[src/rtl/conv_pkg.sv]
// rtl/conv_pkg.sv - shared types, defaults and helpers for the conv tile load scheduler
package conv_pkg;

    typedef enum logic [1:0] {
        ST_IN_FM  = 2'd0,
        ST_WEIGHT = 2'd1,
        ST_OUT_FM = 2'd2
    } stream_t;

    typedef enum logic [1:0] {
        S_IDLE  = 2'd0,
        S_LOAD  = 2'd1,
        S_DRAIN = 2'd2,
        S_DONE  = 2'd3
    } state_t;

    localparam int DEF_IN_FM_SIZE  = 16384;
    localparam int DEF_WEIGHT_SIZE = 2304;
    localparam int DEF_OUT_FM_SIZE = 16384;
    localparam int DEF_IN_FM_BASE  = 0;
    localparam int DEF_WEIGHT_BASE = 16384;
    localparam int DEF_OUT_FM_BASE = 18688;

    // A zero-size stream still needs a 1-bit counter to keep the vectors legal.
    function automatic int cnt_w(input int size);
        return (size < 1) ? 1 : $clog2(size + 1);
    endfunction

endpackage

[src/rtl/rr_arb3.sv]
// rtl/rr_arb3.sv - 3-way round-robin arbiter, combinational one-hot grant, registered pointer
module rr_arb3 (
    input  logic       clk,
    input  logic       rst,
    input  logic       i_clear,
    input  logic [2:0] i_req,
    output logic [2:0] o_gnt
);

    logic [1:0] r_ptr;
    logic [1:0] w_ptr_nxt;

    function automatic logic [2:0] pick(input logic [2:0] req, input logic [1:0] a,
                                        input logic [1:0] b, input logic [1:0] c);
        logic [2:0] g;
        g = 3'b000;
        if (req[a])      g[a] = 1'b1;
        else if (req[b]) g[b] = 1'b1;
        else if (req[c]) g[c] = 1'b1;
        return g;
    endfunction

    always_comb begin
        o_gnt = 3'b000;
        case (r_ptr)
            2'd1:    o_gnt = pick(i_req, 2'd1, 2'd2, 2'd0);
            2'd2:    o_gnt = pick(i_req, 2'd2, 2'd0, 2'd1);
            default: o_gnt = pick(i_req, 2'd0, 2'd1, 2'd2);
        endcase
    end

    always_comb begin
        w_ptr_nxt = r_ptr;
        if (o_gnt[0])      w_ptr_nxt = 2'd1;
        else if (o_gnt[1]) w_ptr_nxt = 2'd2;
        else if (o_gnt[2]) w_ptr_nxt = 2'd0;
    end

    always_ff @(posedge clk or negedge rst) begin
        if (!rst) begin
            r_ptr <= 2'd0;
        end else if (i_clear) begin
            r_ptr <= 2'd0;
        end else begin
            r_ptr <= w_ptr_nxt;
        end
    end

endmodule

[src/rtl/conv_tile_load_sched.sv]
// rtl/conv_tile_load_sched.sv - sequences one conv tile load from a shared read port into three FIFOs
module conv_tile_load_sched
    import conv_pkg::*;
#(
    parameter int AW          = 16,
    parameter int DW          = 32,
    parameter int RD_LAT      = 2,
    parameter int IN_FM_SIZE  = DEF_IN_FM_SIZE,
    parameter int WEIGHT_SIZE = DEF_WEIGHT_SIZE,
    parameter int OUT_FM_SIZE = DEF_OUT_FM_SIZE,
    parameter int IN_FM_BASE  = DEF_IN_FM_BASE,
    parameter int WEIGHT_BASE = DEF_WEIGHT_BASE,
    parameter int OUT_FM_BASE = DEF_OUT_FM_BASE
) (
    input  logic          clk,
    input  logic          rst,
    input  logic          tile_start,
    output logic          tile_busy,
    output logic          tile_load_done,
    output logic          mem_rd_ena,
    output logic [AW-1:0] mem_rd_addr,
    input  logic [DW-1:0] mem_rd_data,
    output logic          in_fm_push,
    output logic          weight_push,
    output logic          out_fm_push,
    output logic [DW-1:0] fifo_wr_data,
    input  logic          in_fm_almost_full,
    input  logic          weight_almost_full,
    input  logic          out_fm_almost_full
);

    localparam int IW = cnt_w(IN_FM_SIZE);
    localparam int WW = cnt_w(WEIGHT_SIZE);
    localparam int OW = cnt_w(OUT_FM_SIZE);
    localparam logic [IW-1:0] IN_SZ = IW'(IN_FM_SIZE);
    localparam logic [WW-1:0] W_SZ  = WW'(WEIGHT_SIZE);
    localparam logic [OW-1:0] O_SZ  = OW'(OUT_FM_SIZE);

    state_t r_state, w_state_nxt;
    logic [IW-1:0] r_in_iss, r_in_push, w_in_iss_nxt, w_in_push_nxt;
    logic [WW-1:0] r_w_iss,  r_w_push,  w_w_iss_nxt,  w_w_push_nxt;
    logic [OW-1:0] r_o_iss,  r_o_push,  w_o_iss_nxt,  w_o_push_nxt;
    logic [2:0]    w_req, w_gnt;
    stream_t       w_gnt_id;
    logic [RD_LAT-1:0]      r_tag_vld;
    logic [RD_LAT-1:0][1:0] r_tag_id;
    logic [1:0]    w_tag_id;
    logic          w_start, w_iss_all, w_push_all;

    assign w_start = (r_state == S_IDLE) && tile_start;

    assign w_req[0] = (r_state == S_LOAD) && (r_in_iss < IN_SZ) && !in_fm_almost_full;
    assign w_req[1] = (r_state == S_LOAD) && (r_w_iss  < W_SZ)  && !weight_almost_full;
    assign w_req[2] = (r_state == S_LOAD) && (r_o_iss  < O_SZ)  && !out_fm_almost_full;

    rr_arb3 u_arb (
        .clk     (clk),
        .rst     (rst),
        .i_clear (w_start),
        .i_req   (w_req),
        .o_gnt   (w_gnt)
    );

    always_comb begin
        mem_rd_addr = '0;
        w_gnt_id    = ST_IN_FM;
        if (w_gnt[0]) begin
            mem_rd_addr = AW'(IN_FM_BASE) + AW'(r_in_iss);
        end else if (w_gnt[1]) begin
            mem_rd_addr = AW'(WEIGHT_BASE) + AW'(r_w_iss);
            w_gnt_id    = ST_WEIGHT;
        end else if (w_gnt[2]) begin
            mem_rd_addr = AW'(OUT_FM_BASE) + AW'(r_o_iss);
            w_gnt_id    = ST_OUT_FM;
        end
    end

    assign mem_rd_ena = |w_gnt;

    // The tag pipe mirrors the port latency, so its head lines up with mem_rd_data.
    assign w_tag_id     = r_tag_id[RD_LAT-1];
    assign in_fm_push   = r_tag_vld[RD_LAT-1] && (w_tag_id == ST_IN_FM);
    assign weight_push  = r_tag_vld[RD_LAT-1] && (w_tag_id == ST_WEIGHT);
    assign out_fm_push  = r_tag_vld[RD_LAT-1] && (w_tag_id == ST_OUT_FM);
    assign fifo_wr_data = (in_fm_push || weight_push || out_fm_push) ? mem_rd_data : '0;

    assign w_in_iss_nxt  = r_in_iss  + IW'(w_gnt[0]);
    assign w_w_iss_nxt   = r_w_iss   + WW'(w_gnt[1]);
    assign w_o_iss_nxt   = r_o_iss   + OW'(w_gnt[2]);
    assign w_in_push_nxt = r_in_push + IW'(in_fm_push);
    assign w_w_push_nxt  = r_w_push  + WW'(weight_push);
    assign w_o_push_nxt  = r_o_push  + OW'(out_fm_push);

    // Completion includes this cycle's issue/push so no idle cycle is spent per phase.
    assign w_iss_all  = (w_in_iss_nxt == IN_SZ) && (w_w_iss_nxt == W_SZ) && (w_o_iss_nxt == O_SZ);
    assign w_push_all = (w_in_push_nxt == IN_SZ) && (w_w_push_nxt == W_SZ) && (w_o_push_nxt == O_SZ);

    always_comb begin
        w_state_nxt    = r_state;
        tile_busy      = 1'b0;
        tile_load_done = 1'b0;
        case (r_state)
            S_IDLE:  if (tile_start) w_state_nxt = S_LOAD;
            S_LOAD: begin
                tile_busy = 1'b1;
                if (w_iss_all) w_state_nxt = S_DRAIN;
            end
            S_DRAIN: begin
                tile_busy = 1'b1;
                if (w_push_all) w_state_nxt = S_DONE;
            end
            S_DONE: begin
                tile_load_done = 1'b1;
                w_state_nxt    = S_IDLE;
            end
            default: w_state_nxt = S_IDLE;
        endcase
    end

    always_ff @(posedge clk or negedge rst) begin
        if (!rst) begin
            r_state   <= S_IDLE;
            r_in_iss  <= '0;
            r_w_iss   <= '0;
            r_o_iss   <= '0;
            r_in_push <= '0;
            r_w_push  <= '0;
            r_o_push  <= '0;
        end else begin
            r_state <= w_state_nxt;
            if (w_start) begin
                r_in_iss  <= '0;
                r_w_iss   <= '0;
                r_o_iss   <= '0;
                r_in_push <= '0;
                r_w_push  <= '0;
                r_o_push  <= '0;
            end else begin
                r_in_iss  <= w_in_iss_nxt;
                r_w_iss   <= w_w_iss_nxt;
                r_o_iss   <= w_o_iss_nxt;
                r_in_push <= w_in_push_nxt;
                r_w_push  <= w_w_push_nxt;
                r_o_push  <= w_o_push_nxt;
            end
        end
    end

    always_ff @(posedge clk or negedge rst) begin
        if (!rst) begin
            r_tag_vld <= '0;
            r_tag_id  <= '0;
        end else begin
            r_tag_vld[0] <= mem_rd_ena;
            r_tag_id[0]  <= w_gnt_id;
            for (int k = 1; k < RD_LAT; k++) begin
                r_tag_vld[k] <= r_tag_vld[k-1];
                r_tag_id[k]  <= r_tag_id[k-1];
            end
        end
    end

endmodule

[config.mk]
export PLATFORM = asap7
export DESIGN_NAME = conv_tile_load_sched
export DESIGN_NICKNAME = d
export VERILOG_FILES = /design/src/rtl/conv_pkg.sv /design/src/rtl/rr_arb3.sv /design/src/rtl/conv_tile_load_sched.sv
export SDC_FILE = /design/constraint.sdc
export NUM_CORES = 1
export LEC_CHECK = 0
export ABC_AREA = 1
export ABC_CLOCK_PERIOD_IN_PS = 850
export BUFFER_PORTS_ARGS = -buffer_cell BUFx4_ASAP7_75t_R
export CAP_MARGIN = 5
export CORE_UTILIZATION = 40
export CORNER = TC
export DETAILED_ROUTE_END_ITERATION = 7
export PLACE_DENSITY = 0.69
export SLEW_MARGIN = 30
export SYNTH_ARGS = -nofsm -noshare
export SYNTH_HDL_FRONTEND = slang
export SYNTH_SLANG_ARGS = --single-unit
[constraint.sdc]
# times in ps, capacitances in fF
create_clock -name clk -period 850 [get_ports clk]
set_input_delay 42.5 -clock clk [delete_from_list [all_inputs] [get_ports clk]]
set_output_delay 42.5 -clock clk [all_outputs]
set_load 1 [all_outputs]
## After elaboration in Yosys (flattened, before gate mapping)

Cells that the tools add are included.

| word-level totals | value |
|---|---|
| register bits after elaboration | 94 |
| input port bits | 38 |
| output and inout bits | 54 |
| logic and storage cells | 96 |

| cells by class | value |
|---|---|
| $add $sub $neg | 8 |
| order comparisons | 3 |
| eq/ne operators | 16 |
| multiplexer cells | 33 |
| reduce and logical (&&, ||, !) cells | 25 |

Operators with widths:

| cell | count |
|---|---|
| 15-bit by 1-bit adder with 15-bit output | 4 |
| 15-bit == test (second input constant) | 4 |
| 15-bit 2-to-1 mux | 4 |
| 16-bit 2-to-1 mux | 3 |
| 32-bit 2-to-1 mux | 1 |
| 15-bit less-than comparator (second input constant) | 2 |
| 12-bit by 1-bit adder with 12-bit output | 2 |
| 12-bit == test (second input constant) | 2 |
| 12-bit 2-to-1 mux | 2 |
| 2-bit 2-to-1 mux | 12 |
| 15-bit by 12-bit adder with 16-bit output (first input constant) | 1 |
| 15-bit by 15-bit adder with 16-bit output (first input constant) | 1 |
| 1-bit logical AND | 14 |
| 12-bit less-than comparator (second input constant) | 1 |
| 1-bit 2-to-1 mux | 9 |
| 2-bit == test (second input constant) | 4 |
| 2-bit case mux with 4 select lines | 1 |
| 2-bit by 1-bit == test with 1-bit output (second input constant) | 3 |
| 2-bit != test (second input constant) | 3 |
| 3-bit case mux with 2 select lines | 1 |
| 2-bit logical NOT | 2 |
| 4-bit nonzero test | 1 |
| 1-bit logical NOT | 3 |
| 3-bit AND reduction | 1 |
| 3 further kinds | 4 |

## Longest topological paths before layout

Gate-level depths: netlist of the first run.

| logic depth | value |
|---|---|
| depth after elaboration | 13 |
| depth in mapped cells | 17 |
| mapped depth without buffers | 17 |

## Cells and area by module

From an unflattened synthesis of the first run, not the netlist that was laid out.

| second synthesis, totals | value |
|---|---|
| cell total of the unflattened synthesis | 703 |
| area, all modules | 97.511 um^2 |

Modules (own cells, without submodules):

| module | instances | cells an instance | area an instance (um^2) | seq. area each (um^2) |
|---|---|---|---|---|
| conv_tile_load_sched | 1 | 676 | 94.580 | 34.875 |
| rr_arb3 | 1 | 27 | 2.931 | 0.758 |

## Worst setup path after synthesis of the first run

OpenSTA, ideal clock, no wires.

| path | value |
|---|---|
| path kind | register to register |
| from | reg r_state[1] |
| to | reg r_state[0] |
| arrival time | 399.0 ps |
| required time | 828.0 ps |
| setup slack | 429.0 ps |
| cell stages (with the launch flop) | 17 |
| buffers on the path | 2 |
| period minus slack after synthesis | 421.0 ps |
| cells stage by stage | DFFASRHQNx1 > INVx3 > NOR2x2 > NAND2x1 > NOR2x1 > BUFx3 > OAI21x1 > BUFx6f > NAND3x1 > AND2x2 > OAI21x1 > NOR2x1 > NAND3x1 > NOR3x1 > INVx1 > OAI21x1 > NAND2x2 |

| between the ends | value |
|---|---|
| longest elaborated chain between the ends | 13 |

Ends and longest elaborated chain:

| element | line | text |
|---|---|---|
| from (decl) | conv_tile_load_sched.sv:39 | `state_t r_state, w_state_nxt;` |
| from (signal assigned) | conv_tile_load_sched.sv:130 | `r_state <= w_state_nxt;` |
| 2-bit by 1-bit == test with 1-bit output | - |  |
| 1-bit logical AND (on tied branches) (2 in series) | conv_tile_load_sched.sv:52, conv_tile_load_sched.sv:53 |  |
| 1-bit 2-to-1 mux | rr_arb3.sv:17, rr_arb3.sv:18, rr_arb3.sv:19 |  |
| 1-bit 2-to-1 mux | rr_arb3.sv:18 | `else if (req[b]) g[b] = 1'b1;` |
| 1-bit 2-to-1 mux / 2-bit 2-to-1 mux (equally long branches) | rr_arb3.sv:17 | `if (req[a]) g[a] = 1'b1;` |
| 3-bit case mux with 2 select lines | rr_arb3.sv:25 | `case (r_ptr)` |
| 15-bit by 1-bit adder with 15-bit output / 12-bit by 1-bit adder with 12-bit output (equally long branches) | conv_tile_load_sched.sv:87, conv_tile_load_sched.sv:88 |  |
| 15-bit == test / 12-bit == test (equally long branches) | conv_tile_load_sched.sv:95 | `assign w_iss_all = (w_in_iss_nxt == IN_SZ) && (w_w_iss_nxt == W_SZ) && (w_o_iss_nxt == O_SZ);` |
| 1-bit logical AND (2 in series) | conv_tile_load_sched.sv:95 |  |
| 2-bit != test (no source line) | - |  |
| 3-bit AND reduction (no source line) | - |  |

Several ways; a longest one is shown, not always the timed one.
A chain may end at the register's enable or synchronous reset.

## Worst setup path after layout of the first run

Ends and elaborated chain as after synthesis.

==> results of run 1 <==
==> area by class of cell <==
cell class	count	area [um^2]	area share
inverter	113	4.99	0.0432
timing repair buffer	100	10.7	0.0929
multi-input combinational	489	55.1	0.477
sequential	94	35.6	0.308
clock buffer	11	1.30	0.0112
clock inverter	4	0.365	0.00316
tap	114	3.32	0.0288
tie	94	4.11	0.0356
==> placed cells by master (no fill, tap or decap), drive strengths merged <==
| master | synthesis | layout |
|---|---|---|
| AOI22 | 1 | 1 |
| OR3 | 5 | 5 |
| NOR3 | 32 | 32 |
| OR2 | 3 | 3 |
| DFFASRHQN | 94 | 94 |
| AO32 | 8 | 8 |
| NAND2 | 52 | 52 |
| NAND3 | 35 | 35 |
| NOR2 | 111 | 111 |
| AND2 | 43 | 43 |
| AND5 | 1 | 1 |
| XOR2 | 52 | 52 |
| TIEHI | 1 | 94 |
| OA21 | 39 | 39 |
| AO221 | 5 | 5 |
| AOI21 | 18 | 18 |
| AND3 | 35 | 35 |
| XNOR2 | 3 | 3 |
| INV | 113 | 117 |
| BUF | 21 | 111 |
| OAI21 | 27 | 27 |
| OR4 | 1 | 1 |
| AND4 | 3 | 3 |
| AO21 | 15 | 15 |
==> cells by family after synthesis <==
kind of cell	count (synthesis)	synth area share
compound gates	113	0.127
flops	94	0.366
xor+xnor	55	0.0907
simple gates	321	0.348
other cells	1	0.000449
buf+inv	134	0.0680
==> power by group <==
part,total (W),switching [W],leakage (nW),internal [W]
logic,0.0000118,0.00000662,86.5,0.00000513
clock network,0.0000759,0.0000453,2.05,0.0000306
registers,0.0000910,0,16.5,0.0000910
total,0.000179,0.0000519,105,0.000127
==> worst reg2reg max path, stage by stage, from the launching register on <==
cell and delay, ps:
DFFASRHQNx1 77, INVx3 20, NOR2x2 23, NAND2x1 26, NOR2x1 45, OAI21x1 91
NAND3x1 68, INVx1 29, NAND2x1 13, XOR2x2 36, AOI21x1 11, NAND2x1 16
NOR3x1 19, INVx1 16, OAI21x1 14, NAND2x2 15
==> layer usage <==
layer	part of all wire	wire [um]
M7	0	0
M6	0	0
M5	0.019	34
M4	0.098	180
M3	0.49	891
M2	0.40	728
==> metrics by stage <==
stage	utilization	hold slack, ps	instance area (um^2)	power [W]	worst slack [ps]
after floorplan	-	21.3	101	0.0000975	429
after global placement	0.470	46.9	113	0.000105	324
after detailed placement	0.474	47.5	113	0.000106	315
after CTS	0.481	4.28	115	0.000181	318
after global routing	0.483	2.78	116	0.000185	291
final	0.483	6.64	116	0.000179	316
==> registers in the layout, indices dropped and copies added (netlist names) <==
| register | count |
|---|---|
| w_tag_id | 2 |
| r_w_iss | 12 |
| r_state | 2 |
| r_o_push | 15 |
| u_arb.r_ptr | 2 |
| r_w_push | 12 |
| r_in_push | 15 |
| r_tag_id | 2 |
| r_in_iss | 15 |
| r_o_iss | 15 |
| r_tag_vld | 2 |
==> worst paths after layout <==
| check | from | end | cells after the start |
|---|---|---|---|
| setup / recovery | r_state[1] | r_state[0] | 15 |
| hold / removal | rst | r_in_push[1] | 3 |
| setup reg to reg | r_state[1] | r_state[0] | 15 |
| hold reg to reg | r_tag_vld[0] | r_tag_vld[1] | 1 |
| max in group asynchronous | rst | r_o_push[5] | 4 |
| min in group clk | r_tag_vld[0] | r_tag_vld[1] | 1 |
==> summary.txt, run 1 <==
Setup TNS: 0 ps
Yosys warnings: 1
Fmax: 1.87 GHz
Final Non-Filler Cells: 1019
Starting Density: 0.407
Clock skew: 7.67 ps
Die width: 17.6 um
Main synth FF type: DFFASRHQNx1
M3 Track Usage GR: 0.150
Bufs and invs on worst path: 3
Largest net degree at the start of global routing: 43
Final hold violations: 0
M4 Use GR: 0.0156
Clock Latency Late Sink: 69 ps
# port buffers: 91
Core Footprint: 239 um^2
Synthesized flop and latch total: 94
CTS max path bufs: 2
DRT antenna net count: 0
Final Critical Period: 534 ps
Type of the worst setup path: flip-flop to flip-flop
Synthesized area: 97.4 um^2
GPL Wtd Cong: 0.555
Dominant cells by area after synthesis: DFFASRHQNx1, NOR2x1, XOR2x2, NAND3x1, INVx1
Post-CTS setup buffers: 0
Clock-pin slew on the worst setup and hold paths: 27 ps
CTS root buffer: BUFx4
Worst-margin pin slew: 171 ps
Hold Path Class: input pin to async pin
Final setup vio count: 0
Most common cell in the netlist: INVx1
Max-slew violations: 0
Wire per inst: 1.80 um
Async SR Flop Fraction: 1.00
RSZ-0062 raised after global routing: false
Status: complete, no violations
Register area share after synthesis: 0.366
Synth area leader: DFFASRHQNx1
Share of cells above drive strength 1: 0.294
Most common cell on crit path: NAND2x1
Worst path top cell family by delay: simple AND/OR/NAND/NOR gates
Arrival time worst endpoint: 585 ps
Maximum fanout along the worst path: 21
Final net count: 939
Drc violations: 0
Wirelength, routed: 1840 um
Vias/cell: 6.38
# rows: 57
Placed insts: 999
Fillers: 1230
IO Pins: 92
Synthesized area per cell: 0.136 um^2
Total grt overflow: 0
Synth cell types: 34
Via count: 6500
Top cell type's share of synthesized area: 0.366
1st-iter DRT viols: 121
DIE AREA: 310 um^2
Worst path cell trace: INVx3, NOR2x2, NAND2x1, NOR2x1, OAI21x1, NAND3x1, INVx1, NAND2x1, XOR2x2, AOI21x1, NAND2x1, NOR3x1, INVx1, OAI21x1, NAND2x2
Crit share post-route: 0.629
Clock sinks: 94
Crit-path slowest cell: OAI21x1
CP Data Required Time: 901 ps
First-pass GRT wire length: 2920 um
Vias in the first global route: 6028
Max stage delay on crit path: 90 ps
Synth cell count leaders: INVx1, NOR2x1, DFFASRHQNx1
Top Usage Layer GRT: M2
Leak pwr: 105 nW
CTS H-Tree Depth: 3
Antenna diode count: 0
Hold-fix buffer count after cts: 3
Global Route Usage Sum: 0.0736
Worst slew margin: 0.465
Area Growth Syn to Fin: 18.6%
CTS resizes: 0
PwrDens: 1550 mW/mm^2
R2R Setup Slk: 316 ps
GR Util M2: 0.177
Inserted Clock Buffers: 9
Max Cap Viol: 0
Peak VDD IR: 0.831 mV
Drt first pass iters: 3
Syn Inst Count: 718
HPWL Detailed: 1450 um
Critical path endpoint category: flip-flop
Die height: 17.6 um
Crit start category: flip-flop
CTS tree: done
(Power assumes the default switching activity.)
==> run 2, diff against run 1 <==
- ABC_CLOCK_PERIOD_IN_PS: 850 -> 545
- clock period: 850 -> 545 ps (I/O delays scaled with it)
==> summary.txt, run 2 (same netlist as run 1, synthesis figures left out) <==
Hold Path Class: input pin to async pin (unchanged)
Fmax: 2.04 GHz (was 1.87 GHz)
Worst slew margin: 0.413 (was 0.465)
Wirelength, routed: 1860 um (was 1840 um)
Fillers: 1208 (was 1230)
First-pass GRT wire length: 2940 um (was 2920 um)
HPWL Detailed: 1470 um (was 1450 um)
Max-slew violations: 0 (unchanged)
Type of the worst setup path: flip-flop to flip-flop (unchanged)
Share of cells above drive strength 1: 0.295 (was 0.294)
WHS: 17.5 ps (was 6.64 ps)
Wire per inst: 1.82 um (was 1.80 um)
Critical path endpoint category: flip-flop (unchanged)
Antenna diode count: 0 (unchanged)
Largest net degree at the start of global routing: 43 (unchanged)
Drt first pass iters: 3 (unchanged)
# rows: 57 (unchanged)
Die width: 17.6 um (unchanged)
Post-CTS setup buffers: 0 (unchanged)
M4 routed WL: 186 um (was 180 um)
Final net count: 941 (was 939)
# port buffers: 91 (unchanged)
Clock sinks: 94 (unchanged)
CTS max path bufs: 2 (unchanged)
PwrDens: 2350 mW/mm^2 (was 1550 mW/mm^2)
1st-iter DRT viols: 141 (was 121)
Global Route Usage Sum: 0.0740 (was 0.0736)
Die height: 17.6 um (unchanged)
IO Pins: 92 (unchanged)
Commonest non-fill, non-tap cell in the layout: INVx1 (unchanged)
Final hold violations: 0 (unchanged)
Clock skew: 5.49 ps (was 7.67 ps)
Maximum fanout along the worst path: 11 (was 21)
Total grt overflow: 0 (unchanged)
Worst-margin pin slew: 188 ps (was 171 ps)
WL M2: 751 um (was 728 um)
CTS H-Tree Depth: 3 (unchanged)
Area Growth Syn to Fin: 18.6% (about the same)
Starting Density: 0.407 (unchanged)
CTS resizes: 0 (unchanged)
DRT antenna net count: 0 (unchanged)
Core Footprint: 239 um^2 (unchanged)
Setup TNS: 0 ps (unchanged)
Arrival time worst endpoint: 540 ps (was 585 ps)
M3 routed WL: 889 um (was 891 um)
Crit share post-route: 0.898 (was 0.629)
Inserted Clock Buffers: 9 (unchanged)
Final Critical Period: 489 ps (was 534 ps)
CP Data Required Time: 596 ps (was 901 ps)
Hold-fix buffer count after cts: 3 (unchanged)
Final setup vio count: 0 (unchanged)
Leak pwr: 105 nW (about the same)
Max Cap Viol: 0 (unchanged)
CTS tree: done (unchanged)
Vias in the first global route: 5946 (was 6028)
GPL Wtd Cong: 0.546 (was 0.555)
Clock Latency Late Sink: 67 ps (was 69 ps)
Most frequent cells in the layout: INVx1, NOR2x1, BUFx4 (unchanged)
Vias/cell: 6.41 (was 6.38)
Crit start category: flip-flop (unchanged)
Via count: 6540 (was 6500)
CTS root buffer: BUFx4 (unchanged)
DIE AREA: 310 um^2 (unchanged)
Peak VDD IR: 1.39 mV (was 0.831 mV)
RSZ-0062 raised after global routing: false (unchanged)
Drc violations: 0 (unchanged)
Clock-pin slew on the worst setup and hold paths: 30 ps (was 27 ps)
Status: complete, no violations (unchanged)
-- run 2: cell types whose count changed in the layout (fill, tap and decap cells not counted) --
cell,before,now
INVx4,0,1
INVx3,3,4
INVx6,1,0
BUFx8,1,0
BUFx6f,2,0
BUFx2,3,4
BUFx3,2,5
-- run 2: layer usage --
metal | GRT usage | part of all wire | vias to the layer above
M6 | 0 | 0 | 0
M7 | 0 | 0 | -
M5 | 0.0169 | 0.018 | 0
M3 | 0.149 | 0.48 | 299
M1 | - | - | 2549
M2 | 0.178 | 0.40 | 3662
M4 | 0.0176 | 0.10 | 30
-- run 2: area by class of cell --
type / instances / area [um^2] / area share
inverters: 113 / 4.99 / 0.0432
tie cells: 94 / 4.11 / 0.0356
flip-flops and latches: 94 / 35.6 / 0.309
repair buffers: 102 / 10.8 / 0.0933
multi-input cells: 489 / 55.1 / 0.477
clock buffers: 10 / 1.12 / 0.00973
well taps: 114 / 3.32 / 0.0288
clock inverters: 5 / 0.408 / 0.00354
-- run 2: worst max-delay path, cell delays in order, from the launching register on --
cell,delay [ps]
DFFASRHQNx1,86
NOR2x2,33
NAND2x1,20
NOR2x1,48
NOR2x1,26
OAI21x1,52
NOR2x2,42
NAND2x2,26
XOR2x1,30
AOI21x1,16
NAND3x1,17
NOR2x1,23
NAND3x1,19
OAI21x1,16
NAND2x2,15
-- run 2: final timing paths --
kind                                    start      endpoint  slack, ps  depth (start not counted)
setup / recovery                   r_state[0]    r_state[0]         56                         14
hold / removal                            rst   w_tag_id[0]         17                          5
setup reg to reg                   r_state[0]    r_state[0]         56                         14
hold reg to reg                  r_tag_vld[0]  r_tag_vld[1]         46                          1
max in group asynchronous                 rst  r_o_push[12]        452                          6
min in group clk           out_fm_almost_full  r_tag_vld[0]         34                          4
-- run 2: metrics by stage --
step	total power [W]	worst slack (ps)	std cells	utilization	area (um^2)
2_1_floorplan	0.000152	124	811	-	101
3_3_place_gp	0.000163	63.9	1000	0.471	113
3_5_place_dp	0.000165	59.4	1002	0.475	114
4_1_cts	0.000274	61.5	1020	0.482	115
5_1_grt	0.000281	35.9	1021	0.482	115
6_report	0.000272	55.8	1021	0.482	115
-- run 2: where the power goes --
part / internal [W] / switching [W]
Combinational: 0.00000809 / 0.0000102
Clock: 0.0000419 / 0.0000695
Sequential: 0.000142 / 0
Total: 0.000192 / 0.0000797
==> run 3, diff against run 2 <==
- CORE_UTILIZATION: 40 -> 50
- PLACE_DENSITY: 0.69 -> 0.81
==> summary.txt, run 3 (same netlist as run 1, synthesis figures left out) <==
Starting Density: 0.509 (was 0.407)
M3 routed WL: 868 um (was 889 um)
DRT antenna net count: 0 (unchanged)
# rows: 51 (was 57)
Final setup vio count: 0 (unchanged)
Drc violations: 0 (unchanged)
Die width: 16.0 um (was 17.6 um)
Post-Route Utilization: 0.602 (was 0.482)
First-pass GRT wire length: 2840 um (was 2940 um)
Hold-fix buffer count after cts: 0 (was 3)
HPWL Detailed: 1390 um (was 1470 um)
Post-CTS setup buffers: 0 (unchanged)
Worst R2R Start: r_state[1] (was r_state[0])
Hold Path Class: input pin to async pin (unchanged)
RSZ-0062 raised after global routing: false (unchanged)
CTS H-Tree Depth: 3 (unchanged)
Type of the worst setup path: flip-flop to flip-flop (unchanged)
GPL Wtd Cong: 0.590 (was 0.546)
Largest net degree at the start of global routing: 95 (was 43)
Final net count: 940 (was 941)
RR Endpoint: r_state[0] (unchanged)
Clock sinks: 94 (unchanged)
CTS resizes: 0 (unchanged)
CTS root buffer: BUFx4 (unchanged)
WL M2: 665 um (was 751 um)
Total grt overflow: 0 (unchanged)
Max-slew violations: 0 (unchanged)
Antenna diode count: 0 (unchanged)
Arrival time worst endpoint: 555 ps (was 540 ps)
Crit start category: flip-flop (unchanged)
R2R Setup Slk: 40 ps (was 56 ps)
Final worst slack: 40.4 ps (was 55.8 ps)
Pre-CTS WS: 43.1 ps (was 59.4 ps)
Critical path endpoint category: flip-flop (unchanged)
Maximum fanout along the worst path: 14 (was 11)
Via count: 6478 (was 6540)
Clock Latency Late Sink: 67 ps (about the same)
Max Cap Viol: 0 (unchanged)
Clock-pin slew on the worst setup and hold paths: 29 ps (was 30 ps)
Design Area, Final: 115 um^2 (about the same)
Worst-margin pin slew: 174 ps (was 188 ps)
M4 routed WL: 201 um (was 186 um)
IO Pins: 92 (unchanged)
1st-iter DRT viols: 124 (was 141)
Fillers: 977 (was 1208)
CTS tree: done (unchanged)
# port buffers: 91 (unchanged)
Die height: 16.0 um (was 17.6 um)
CTS max path bufs: 2 (unchanged)
Area Growth Syn to Fin: 18.2% (was 18.6%)
Wirelength, routed: 1770 um (was 1860 um)
Final hold violations: 0 (unchanged)
WHS: 4.55 ps (was 17.5 ps)
Worst slew margin: 0.456 (was 0.413)
Post-DP Area: 112 um^2 (was 114 um^2)
Vias in the first global route: 5922 (was 5946)
Peak VDD IR: 1.31 mV (was 1.39 mV)
Vias/cell: 6.42 (was 6.41)
Setup TNS: 0 ps (unchanged)
Commonest non-fill, non-tap cell in the layout: INVx1 (unchanged)
Drt first pass iters: 4 (was 3)
Share of cells above drive strength 1: 0.295 (unchanged)
Most frequent cells in the layout: INVx1, NOR2x1, BUFx4 (unchanged)
Inserted Clock Buffers: 9 (unchanged)
Top Layer Used: M5 (unchanged)
Status: complete, no violations (unchanged)
Global Route Usage Sum: 0.0866 (was 0.0740)
CP Data Required Time: 595 ps (was 596 ps)
Clock skew: 5.39 ps (was 5.49 ps)
Leak pwr: 105 nW (about the same)
Wire per inst: 1.76 um (was 1.82 um)
DIE AREA: 255 um^2 (was 310 um^2)
Final Critical Period: 505 ps (was 489 ps)
PwrDens: 2410 mW/mm^2 (was 2350 mW/mm^2)
Reg2reg path depth: 15 (was 14)
Crit share post-route: 0.926 (was 0.898)
Core Footprint: 191 um^2 (was 239 um^2)
Fmax: 1.98 GHz (was 2.04 GHz)
==> run 3: cell count changes in the layout (fill, tap and decap cells not counted), sizes merged <==
cell  delta
BUF      +1
INV      -1
==> run 3: metal layers <==
| metal | global-route usage | up-vias |
|---|---|---|
| M7 | 0 | - |
| M6 | 0 | 0 |
| M5 | 0.0170 | 0 |
| M4 | 0.0248 | 34 |
| M3 | 0.176 | 342 |
| M2 | 0.204 | 3554 |
| M1 | - | 2548 |
==> run 3: worst max-delay path: stages (launching register included) <==
cell and delay [ps]:
DFFASRHQNx1 77, INVx3 20, NOR2x2 23, NAND2x1 26, NOR2x1 44, OAI21x1 70, NAND3x1 58, INVx1 25
NAND2x1 13, XOR2x2 36, AOI21x1 11, NAND2x1 16, NOR3x1 19, INVx1 16, OAI21x1 14, NAND2x2 15
==> run 3: where the power goes <==
part           leakage [nW]  internal [W]  switching [W]
Sequential             16.5      0.000142              0
Combinational          86.1    0.00000772      0.0000102
Clock                  2.05     0.0000477      0.0000699
==> run 3: layout make-up <==
type / count / area [um^2] / area share
multi-input cells: 489 / 55.1 / 0.479
flip-flops and latches: 94 / 35.6 / 0.310
well taps: 102 / 2.97 / 0.0258
clock buffers: 12 / 1.34 / 0.0117
repair buffers: 101 / 10.6 / 0.0920
clock inverters: 4 / 0.365 / 0.00317
tie cells: 94 / 4.11 / 0.0357
inverters: 113 / 4.99 / 0.0433
==> run 3: how the worst max path moves through the flow <==
stage / startpoint / endpoint / slack [ps] / cells after the start
2_1_floorplan: r_state[1] / r_state[0] / 124 / 16
3_3_place_gp: r_state[1] / r_state[0] / 47 / 15
3_5_place_dp: r_state[1] / r_state[0] / 43 / 15
4_1_cts: r_state[1] / r_state[0] / 47 / 15
5_1_grt: r_state[1] / r_state[0] / 23 / 15
6_report: r_state[1] / r_state[0] / 40 / 15
==> run 3: stage by stage <==
step	std cells	power (W)
2_1_floorplan	811	0.000152
3_3_place_gp	988	0.000163
3_5_place_dp	988	0.000163
4_1_cts	1004	0.000277
5_1_grt	1009	0.000286
6_report	1009	0.000278
